==> config.mk <==
export PLATFORM = ihp-sg13g2
export DESIGN_NAME = uart_tx
export DESIGN_NICKNAME = d
export VERILOG_FILES = /design/src/rtl/uart_pkg.sv /design/src/rtl/uart_baud_tick.sv /design/src/rtl/uart_tx.sv
export SDC_FILE = /design/constraint.sdc
export NUM_CORES = 1
export LEC_CHECK = 0
export BUFFER_PORTS_ARGS = -buffer_cell sg13g2_buf_1
export CORE_UTILIZATION = 53
export CTS_CLUSTER_DIAMETER = 60
export DETAILED_ROUTE_END_ITERATION = 12
export PLACE_DENSITY = 0.77
export SYNTH_ARGS = -nofsm -noshare
export SYNTH_HDL_FRONTEND = slang
export SYNTH_SLANG_ARGS = --single-unit
==> constraint.sdc <==
create_clock -name clk -period 1.42 [get_ports clk]
set_input_delay 0.284 -clock clk [delete_from_list [all_inputs] [get_ports clk]]
set_output_delay 0.284 -clock clk [all_outputs]
set_load 0.005 [all_outputs]
==> src/rtl/uart_pkg.sv <==
// uart_pkg: shared UART types and constants.
// Used by both the transmitter and the receiver.
package uart_pkg;

  typedef enum logic [2:0] {
    ST_IDLE   = 3'd0,
    ST_START  = 3'd1,
    ST_DATA   = 3'd2,
    ST_PARITY = 3'd3,
    ST_STOP   = 3'd4
  } tx_state_e;

  localparam int PARITY_NONE = 0;
  localparam int PARITY_ODD  = 1;
  localparam int PARITY_EVEN = 2;

  localparam int BAUD_COUNT_DEF = 5207;

  function automatic logic parity_of(
    input logic [7:0] b,
    input int         mode
  );
    return (mode == PARITY_ODD) ? ~^b : ^b;
  endfunction

endpackage

==> src/rtl/uart_baud_tick.sv <==
// uart_baud_tick: bit-period counter with clear.
// Tick marks the last cycle of each bit period.
module uart_baud_tick
  import uart_pkg::*;
#(
  parameter int BAUD_COUNT = BAUD_COUNT_DEF
) (
  input  logic clk,
  input  logic rst_n,
  input  logic en,
  input  logic clear,
  output logic tick
);

  localparam logic [15:0] LAST = 16'(BAUD_COUNT);

  logic [15:0] cnt;

  assign tick = en && (cnt == LAST);

  // count 0..LAST while enabled, wrap, hold at zero otherwise
  always_ff @(posedge clk or negedge rst_n) begin
    if (!rst_n) begin
      cnt <= '0;
    end else if (clear || !en || cnt == LAST) begin
      cnt <= '0;
    end else begin
      cnt <= cnt + 16'd1;
    end
  end

endmodule

==> src/rtl/uart_tx.sv <==
// uart_tx: 8N/8P, 1 or 2 stop bit transmitter.
// One-entry holding register allows gap-free frames.
module uart_tx
  import uart_pkg::*;
#(
  parameter int BAUD_COUNT = BAUD_COUNT_DEF,
  parameter int PARITY     = PARITY_NONE,
  parameter int STOP_BITS  = 1
) (
  input  logic       clk,
  input  logic       rst_n,
  input  logic [7:0] TX_DATA,
  input  logic       TX_VALID,
  output logic       TX_READY,
  output logic       TX_LINE,
  output logic       BUSY,
  output logic       DONE
);

  localparam bit HAS_PAR = (PARITY != PARITY_NONE);
  localparam logic [2:0] STOP_LAST =
    (STOP_BITS == 2) ? 3'd1 : 3'd0;

  tx_state_e  state, state_n;
  logic [7:0] shift, shift_n;
  logic [7:0] hold;
  logic       hold_full;
  logic       par_bit;
  logic [2:0] idx;
  logic       tick;
  logic       load;
  logic       done_n;
  logic       line_n;
  logic       accept;

  assign TX_READY = !hold_full;
  assign accept   = TX_VALID && !hold_full;

  uart_baud_tick #(
    .BAUD_COUNT(BAUD_COUNT)
  ) u_tick (
    .clk  (clk),
    .rst_n(rst_n),
    .en   (state != ST_IDLE),
    .clear(load),
    .tick (tick)
  );

  // state register
  always_ff @(posedge clk or negedge rst_n) begin
    if (!rst_n) begin
      state <= ST_IDLE;
    end else begin
      state <= state_n;
    end
  end

  // next state, shifter load/shift, next line level
  always_comb begin
    state_n = state;
    shift_n = shift;
    load    = 1'b0;
    done_n  = 1'b0;
    line_n  = 1'b1;
    unique case (state)
      ST_IDLE: begin
        if (hold_full) begin
          state_n = ST_START;
          load    = 1'b1;
          shift_n = hold;
        end
      end
      ST_START: begin
        if (tick) state_n = ST_DATA;
      end
      ST_DATA: begin
        if (tick) begin
          shift_n = {1'b0, shift[7:1]};
          if (idx == 3'd7)
            state_n = HAS_PAR ? ST_PARITY
                              : ST_STOP;
        end
      end
      ST_PARITY: begin
        if (tick) state_n = ST_STOP;
      end
      ST_STOP: begin
        if (tick && idx == STOP_LAST) begin
          done_n = 1'b1;
          if (hold_full) begin
            state_n = ST_START;
            load    = 1'b1;
            shift_n = hold;
          end else begin
            state_n = ST_IDLE;
          end
        end
      end
      default: state_n = ST_IDLE;
    endcase
    case (state_n)
      ST_START:  line_n = 1'b0;
      ST_DATA:   line_n = shift_n[0];
      ST_PARITY: line_n = par_bit;
      default:   line_n = 1'b1;
    endcase
  end

  // datapath, holding register and registered outputs
  always_ff @(posedge clk or negedge rst_n) begin
    if (!rst_n) begin
      shift     <= '0;
      idx       <= '0;
      hold      <= '0;
      hold_full <= 1'b0;
      par_bit   <= 1'b0;
      TX_LINE   <= 1'b1;
      BUSY      <= 1'b0;
      DONE      <= 1'b0;
    end else begin
      shift   <= shift_n;
      TX_LINE <= line_n;
      BUSY    <= (state_n != ST_IDLE);
      DONE    <= done_n;
      if (state_n != state) begin
        idx <= '0;
      end else if (tick) begin
        idx <= idx + 3'd1;
      end
      if (load) begin
        par_bit <= parity_of(hold, PARITY);
      end
      if (accept) begin
        hold      <= TX_DATA;
        hold_full <= 1'b1;
      end else if (load) begin
        hold_full <= 1'b0;
      end
    end
  end

endmodule

==> flow_metrics.tcl, run 1 <==
set metrics [dict create \
    ys_seq_area_frac 0.5323 \
    tritoncts "built" \
    routedWlPerCell_um 21.97 \
    final.setup.tns_ns -0.06793 \
    finalPower_mw 3.340 \
    synthCells 230 \
    cp_slowest_cell "or4_1" \
    io_pins 15 \
    syn_area_per_cell_um2 17.21 \
    seq_power_share 0.663 \
    num_vias 1750 \
    cts_sinks 43 \
    fin_util 0.6247 \
    core_region_area_um2 7145 \
    power.leakage_nw 190.2 \
    synth_flop_cell "dfrbpq_1" \
    rsz0062_at_grt "yes" \
    drt_iter0_markers 58 \
    grt_pass1_vias 1759 \
    maxSlewViolCount 0 \
    place_ws_ns -0.01152 \
    drt_pre_antenna_iters 4 \
    hp-class "in -> reg" \
    drive_gt1_frac 0.1049 \
    critPathKind "reg -> reg" \
    cp_slowest_stage_delay_ns 0.25 \
    sw_frac_of_total 0.2158 \
    port_buffers 14 \
    area_growth_pct 12.79 \
    hold-path-cell-count 3 \
    synth_top_cell_area_share 0.5323 \
    p_clk_frac 0.155 \
    totalWireLength_um 6284 \
    critPathMaxFanout 7 \
    intPower_mw 2.619 \
    postCtsHoldBufs 0 \
    clkTransAtPathRegs_ns 0.05 \
    yosysUniqueCellTypes 31 \
    worst_r2r_path_depth 7 \
    gr-total-overflow 0 \
    setup-violations-final 6 \
    start_util 0.5538 \
    fin_skew_ns 0.007148 \
    vias_per_cell 6.119 \
    insertedDiodeCount 0 \
    slew_headroom 0.8963 \
    post_dp_cell_area_um2 4200 \
    cp.arrival_ns 1.56 \
    synth_area_um2 3957 \
    die_area_um2 14740 \
    clockBufferDepth 2 \
    fin_ws_ns -0.02332 \
    combPwrFrac 0.182 \
    gp_congestion 0.4551 \
    clockRootBuffer "buf_4" \
    hp-start "TX_DATA[1]" \
    dieHeight_um 121.4 \
    start_kind "register" \
    nets 294 \
    antenna_found_initial 0 \
    dp.cells 263 \
    hold_ws_ns 0.2106 \
    tightest_slew_ns 0.2600 \
    rows 22 \
    finalCriticalPeriod_ns 1.443 \
    status "finished with violations" \
    startpoint "u_tick.cnt[3]" \
    required_ns 1.54 \
    htree_levels 3 \
    final_area_um2 4463 \
    detail-route-antenna-nets 0 \
    cap_violations 0 \
    fill_cells 355 \
    grt_max_degree 9 \
    taps 0 \
    p_per_area_nw_per_um2 748.4 \
    ir_drop_mv 16.29 \
    synth_seq_cells 43 \
    die_w_um 121.4 \
    synthesis.nets 241 \
    grt_pass1_wl_um 10090 \
    finalCritPeriodShare 1.016 \
    post-route-drc-count 0 \
    cp_num_buf_inv 1 \
    critPathCaptureType "register" \
    crit_top_cell "or4_1" \
    violations "setup timing" \
    synth.area.top_cells "dfrbpq_1 53%, nand2_1 5.1%, o21ai_1 4.8%, nor2_1 4.8%, xnor2_1 4.4%" \
    reg2reg_from "u_tick.cnt[3]" \
    hpwl_um 4522 \
    hold_violations 0 \
    drv_fanout 0 \
    synth_top_area_cell "dfrbpq_1" \
    track_usage 0.06171 \
    crit_chain "or4_1, or4_1, buf_2, nor4_2, o21ai_1, a21o_2, a21o_1" \
    netSwitchingPower_uw 720.9 \
    fmax_ghz 0.6928 \
    crit_family "simple AND/OR/NAND/NOR gates" \
    worstSkewPairLatency_ns 0.23 \
    synth_warnings 1 \
    fin_cells 286 \
    path_depth 7 \
    numCtsBuffers 9 \
]
[power by group through the flow]
| stage | logic, mW | registers (mW) | clock network (mW) |
|---|---|---|---|
| floorplan | 0.448 | 2.20 | 0 |
| global placement | 0.581 | 2.22 | 0 |
| detailed placement | 0.594 | 2.23 | 0 |
| CTS | 0.596 | 2.21 | 0.529 |
| global route | 0.680 | 2.24 | 0.572 |
| finish | 0.608 | 2.21 | 0.518 |
[worst paths after layout]
kind	end	slack, ns
min	hold[1]	0.21
min reg2reg	par_bit	0.28
max reg2reg	shift[7]	-0.02
min in group asynchronous	par_bit	0.33
max in group asynchronous	shift[3]	0.73
max	shift[7]	-0.02
[layout by cell type (no fill, tap or decap), types with 4 or more instances in the layout]
master    count
nand2_1      26
dfrbpq_1     42
nand2b_1      4
nand3_1      10
buf_2         6
nand4_1       7
nor3_2        4
buf_1        40
xnor2_1      12
inv_1        20
a21o_1        9
o21ai_1      21
nor2_1       26
buf_4        10
xor2_1       12
[worst reg2reg max path: stages, from the launching register on]
cell      delay, ns
dfrbpq_1       0.18
or4_1          0.24
or4_1          0.25
buf_2          0.10
nor4_2         0.12
o21ai_1        0.10
a21o_2         0.20
a21o_1         0.13
[state kept, by name, indices dropped and copies added (netlist names)]
register	count
state	3
BUSY	1
u_tick.cnt	16
TX_LINE	1
DONE	1
par_bit	1
hold_full	1
shift	8
hold	8
idx	3
[kinds of logic after synthesis]
logic type | share of synthesized area
buffers and inverters | 0.03255
flip-flops | 0.5323
XOR/XNOR | 0.08803
AND/OR/NAND/NOR | 0.2352
AO/OA/AOI/OAI | 0.1027
multiplexers | 0.009170
[per-layer routing]
layer | up-vias | track usage | wire (µm)
Metal5 | - | 0 | 0
Metal4 | 0 | 0.001292 | 247
Metal3 | 46 | 0.1003 | 2644
Metal2 | 776 | 0.1512 | 3392
Metal1 | 928 | - | -
[cells in the mapped netlist (all sizes together) (5+ instances only)]
library cell,n
a21o,10
nand4,7
buf,5
dfrbpq,43
xnor2,12
xor2,12
nand2,28
nor2,26
nor3,7
inv,16
nand3,10
o21ai,21
[what timing repair did]
item | 4_1_cts | 5_1_grt
endpoints found under the setup margin | 4 | 25
pin swaps | 1 | 15
setup buffers | 0 | 9
resized for setup | 0 | 10
[layout make-up]
| cell class | instances | area, µm² | area share |
|---|---|---|---|
| clock buffers | 9 | 130.6 | 0.02927 |
| repair buffers | 47 | 359.3 | 0.08049 |
| multi-input cells | 166 | 1749 | 0.3919 |
| inverters | 16 | 88.91 | 0.01992 |
| clock inverters | 5 | 27.22 | 0.006098 |
| flip-flops and latches | 43 | 2108 | 0.4724 |
(Power assumes the default switching activity.)
==> inputs of run 2 (changes only) <==
--- a/config.mk
+++ b/config.mk
@@ -5,11 +5,10 @@
 export SDC_FILE = /design/constraint.sdc
 export NUM_CORES = 1
 export LEC_CHECK = 0
-export BUFFER_PORTS_ARGS = -buffer_cell sg13g2_buf_1
-export CORE_UTILIZATION = 53
+export BUFFER_PORTS_ARGS = -buffer_cell sg13g2_buf_4
+export CORE_UTILIZATION = 40
 export CTS_CLUSTER_DIAMETER = 60
 export DETAILED_ROUTE_END_ITERATION = 12
-export PLACE_DENSITY = 0.77
 export SYNTH_ARGS = -nofsm -noshare
 export SYNTH_HDL_FRONTEND = slang
 export SYNTH_SLANG_ARGS = --single-unit
==> constraint.sdc (replaced) <==
create_clock -name clk -period 1.57 [get_ports clk]
set_input_delay 0.314 -clock clk [delete_from_list [all_inputs] [get_ports clk]]
set_output_delay 0.314 -clock clk [all_outputs]
set_load 0.005 [all_outputs]
==> flow_metrics.tcl, run 2 (synthesis results as in run 1) <==
set metrics [dict create \
    detail-route-antenna-nets 0 \
    numCtsBuffers 9 \
    metal3_length_um 2654 \
    die_area_um2 18080 \
    insertedDiodeCount 0 \
    tightest_slew_ns 0.3070 \
    rows 25 \
    wl_metal4_um 48 \
    fmax_ghz 0.6898 \
    drive_gt1_frac 0.1204 \
    p_per_area_nw_per_um2 675.0 \
    drt_pre_antenna_iters 4 \
    track_usage 0.05110 \
    area_growth_pct 12.29 \
    postCtsHoldBufs 0 \
    nets 282 \
    htree_levels 3 \
    fin_skew_ns 0.005702 \
    cts_sinks 43 \
    critPathCaptureType "register" \
    regMostFlops "u_tick.cnt" \
    slew_headroom 0.8775 \
    final_area_um2 4443 \
    drt-metal2-wl_um 3329 \
    final.setup.tns_ns 0 \
    vias_per_cell 5.996 \
    die_w_um 134.5 \
    port_buffers 14 \
    finalCritPeriodShare 0.9234 \
    core_region_area_um2 9344 \
    hp-class "in -> reg" \
    cp.arrival_ns 1.57 \
    num_vias 1643 \
    required_ns 1.69 \
    use_metal2 0.1231 \
    power.leakage_nw 322.1 \
    finalCriticalPeriod_ns 1.450 \
    grt_max_degree 9 \
    totalWireLength_um 6032 \
    dieHeight_um 134.5 \
    clockRootBuffer "buf_4" \
    clkTransAtPathRegs_ns 0.05 \
    reg_top3 "u_tick.cnt: 16 flops, hold: 8 flops, shift: 8 flops" \
    critPathMaxFanout 7 \
    status "finished, final reports clean" \
    worstSkewPairLatency_ns 0.23 \
    ir_drop_mv 4.694 \
    globalRoutemetal4Util 0 \
    gr-total-overflow 0 \
    cap_violations 0 \
    gp_congestion 0.4525 \
    rsz0062_at_grt "no" \
    place_ws_ns 0.08004 \
    antenna_found_initial 0 \
    grt_pass1_vias 1766 \
    hold_violations 0 \
    fill_cells 572 \
    hpwl_um 4600 \
    taps 0 \
    final_common_cell "dfrbpq_1" \
    grt_pass1_wl_um 10350 \
    largest_register_ffs 16 \
    final_cell_mix "43 x dfrbpq_1, 28 x nand2_1, 26 x nor2_1" \
    grt.metal3_usage 0.08542 \
    post-route-drc-count 0 \
    start_kind "register" \
    critPathKind "reg -> reg" \
    tritoncts "built" \
    top_usage_layer "Metal2" \
    start_util 0.4235 \
    drv_fanout 0 \
    post_dp_cell_area_um2 4253 \
    io_pins 15 \
    fin_ws_ns 0.1202 \
    drt_iter0_markers 75 \
    setup-violations-final 0 \
    maxSlewViolCount 0 \
    clockBufferDepth 2 \
    routedWlPerCell_um 22.01 \
]
run 2: worst max-delay path: stages (launching register included):
cell      delay, ns
dfrbpq_1       0.21
or4_1          0.27
or4_1          0.25
nor4_2         0.19
o21ai_1        0.08
a21o_1         0.19
a21o_1         0.14
run 2: final timing paths:
path / start / endpoint / slack, ns / depth (start not counted)
max: u_tick.cnt[8] / shift[3] / 0.12 / 6
min: TX_DATA[4] / hold[4] / 0.24 / 3
max reg2reg: u_tick.cnt[8] / shift[3] / 0.12 / 6
min reg2reg: par_bit / par_bit / 0.29 / 2
max in group asynchronous: rst_n / hold[1] / 0.83 / 3
min in group asynchronous: rst_n / shift[4] / 0.30 / 1
run 2: routing by layer:
layer / share of wire / up-vias
Metal2: 0.55 / 730
Metal4: 0.0080 / 0
Metal1: - / 899
Metal3: 0.44 / 14
Metal5: 0 / -
run 2: power by group:
group	internal (mW)	total, mW	switching, mW
clock network	0.220	0.467	0.246
logic	0.283	0.525	0.242
registers	1.87	2.01	0.142
total	2.37	3.00	0.631
run 2: cell type report:
type                    instances  area, µm²  area share
multi-input cells             166       1733      0.3900
flip-flops and latches         43       2107      0.4741
clock inverters                 5      27.22    0.006125
repair buffers                 35      357.4     0.08044
clock buffers                   9      130.6     0.02940
inverters                      16      88.91     0.02001
run 2: per-stage QoR:
stage	utilization	cells	hold slack, ns	power (mW)
floorplan	-	230	0.2614	2.394
global placement	0.4551	257	0.2752	2.539
detailed placement	0.4551	257	0.2772	2.558
CTS	0.4720	271	0.2292	3.023
global route	0.4755	274	0.2213	3.161
finish	0.4755	274	0.2397	3.000
run 2: what timing repair did:
item,CTS,global route
setup buffers,0,3
endpoints found under the setup margin,0,8
gates resized for setup,0,1
==> inputs of run 3 (changes only) <==
--- a/config.mk
+++ b/config.mk
@@ -9,6 +9,7 @@
 export CORE_UTILIZATION = 40
 export CTS_CLUSTER_DIAMETER = 60
 export DETAILED_ROUTE_END_ITERATION = 12
+export REMOVE_ABC_BUFFERS = 1
 export SYNTH_ARGS = -nofsm -noshare
 export SYNTH_HDL_FRONTEND = slang
 export SYNTH_SLANG_ARGS = --single-unit
==> flow_metrics.tcl, run 3 (synthesis results as in run 1) <==
set metrics [dict create \
    grt_pass1_vias 1724 \
    cts_sinks 43 \
    grt_max_degree 9 \
    area_growth_pct 12.10 \
    cp_slowest_cell "or4_1" \
    num_vias 1623 \
    core_region_area_um2 9344 \
    drv_fanout 0 \
    wl_metal4_um 96 \
    seq_power_share 0.664 \
    hp-class "in -> reg" \
    fin_skew_ns 0.006777 \
    routedWlPerCell_um 22.01 \
    status "finished, final reports clean" \
    nets 280 \
    maxSlewViolCount 0 \
    track_usage 0.05019 \
    drt_pre_antenna_iters 4 \
    finalCriticalPeriod_ns 1.460 \
    crit_top_cell "or4_1" \
    taps 0 \
    drt-metal2-wl_um 3217 \
    cp.arrival_ns 1.54 \
    p_clk_frac 0.156 \
    critPathMaxFanout 5 \
    finalCritPeriodShare 0.9301 \
    metal3_length_um 2672 \
    dieHeight_um 134.5 \
    hold_ws_ns 0.2395 \
    gp_congestion 0.4524 \
    cts_setup_buffers 0 \
    p_per_area_nw_per_um2 678.6 \
    post-route-drc-count 0 \
    die_area_um2 18080 \
    largest_register_ffs 16 \
    final_common_cell "dfrbpq_1" \
    critPathKind "reg -> reg" \
    fill_cells 572 \
    detail-route-antenna-nets 0 \
    combPwrFrac 0.180 \
    tightest_slew_ns 0.3184 \
    reg_top3 "u_tick.cnt: 16 flops, hold: 8 flops, shift: 8 flops" \
    htree_levels 3 \
    dp.cells 258 \
    io_pins 15 \
    rows 25 \
    slew_headroom 0.8730 \
    power.leakage_nw 320.1 \
    clockBufferDepth 2 \
    rsz0062_at_grt "no" \
    die_w_um 134.5 \
    clkTransAtPathRegs_ns 0.05 \
    sw_frac_of_total 0.2122 \
    critPathCaptureType "register" \
    required_ns 1.65 \
    regMostFlops "u_tick.cnt" \
    gr-total-overflow 0 \
    final_cell_mix "43 x dfrbpq_1, 28 x nand2_1, 26 x nor2_1" \
    insertedDiodeCount 0 \
    fin_cells 272 \
    totalWireLength_um 5987 \
    numCtsBuffers 9 \
    cap_violations 0 \
    hpwl_um 4496 \
    clockRootBuffer "buf_4" \
    vias_per_cell 5.967 \
    finalPower_mw 3.010 \
    drive_gt1_frac 0.1250 \
    netSwitchingPower_uw 638.8 \
    intPower_mw 2.371 \
    start_kind "register" \
    setup-violations-final 0 \
    hold_violations 0 \
    crit_chain "or4_1, or4_1, or3_1, a22oi_1, nand3_1, a221oi_1" \
    final.setup.tns_ns 0 \
    tritoncts "built" \
    worstSkewPairLatency_ns 0.23 \
    fmax_ghz 0.6848 \
    grt_pass1_wl_um 10040 \
    start_util 0.4235 \
    fin_util 0.4748 \
    cp_slowest_stage_delay_ns 0.26 \
    ir_drop_mv 2.771 \
    antenna_found_initial 0 \
    port_buffers 14 \
    drt_iter0_markers 96 \
]
## run 3: cell count changes in the layout (fill, tap and decap cells not counted), sizes merged
cell	delta
buf	-2
## run 3: path summary, 6_finish.rpt
| path | startpoint | to | slack (ns) | cells past startpoint |
|---|---|---|---|---|
| max reg2reg | u_tick.cnt[11] | TX_LINE | 0.11 | 6 |
| min in group asynchronous | rst_n | u_tick.cnt[3] | 0.29 | 1 |
| max | u_tick.cnt[11] | TX_LINE | 0.11 | 6 |
| min reg2reg | par_bit | par_bit | 0.29 | 2 |
| min | TX_DATA[1] | hold[1] | 0.24 | 3 |
| max in group asynchronous | rst_n | hold_full | 0.85 | 3 |
## run 3: metal layers
metal,up-vias,track usage,share of wire
Metal1,901,-,-
Metal2,711,0.1210,0.54
Metal3,11,0.08383,0.45
Metal4,0,0,0.016
Metal5,-,0,0
## run 3: power groups by stage
stage	Sequential, mW	Combinational, mW	Clock (mW)
floorplan	1.99	0.400	0
global placement	2.02	0.528	0
detailed placement	2.02	0.542	0
CTS	2.00	0.552	0.485
global route	2.03	0.605	0.531
finish	2.00	0.543	0.469
## run 3: cell type report
cell class / instances / area [µm²] / area share
clock buffer: 9 / 130.6 / 0.02945
clock inverter: 5 / 27.22 / 0.006135
inverter: 16 / 88.91 / 0.02004
multi-input combinational: 166 / 1733 / 0.3906
sequential: 43 / 2107 / 0.4748
timing repair buffer: 33 / 350.2 / 0.07894
## run 3: timing repair
item | in CTS | in global routing
hold buffers | 0 | 0
gates resized for setup | 0 | 1
endpoints found under the hold margin | 0 | 0
endpoints found under the setup margin | 0 | 3
## run 3: per-stage QoR
stage / setup slack (ns) / area (µm²)
after floorplan: 0.2104 / 3917
after global placement: 0.1610 / 4267
after detailed placement: 0.1035 / 4267
after CTS: 0.08386 / 4425
after global routing: 0.008806 / 4436
final: 0.1098 / 4436
## run 3: worst max-delay path, delay by kind of cell (launching register included)
kind            cells  cell delay (ns)
simple gates        4             0.83
compound gates      2             0.25
flops               1             0.22
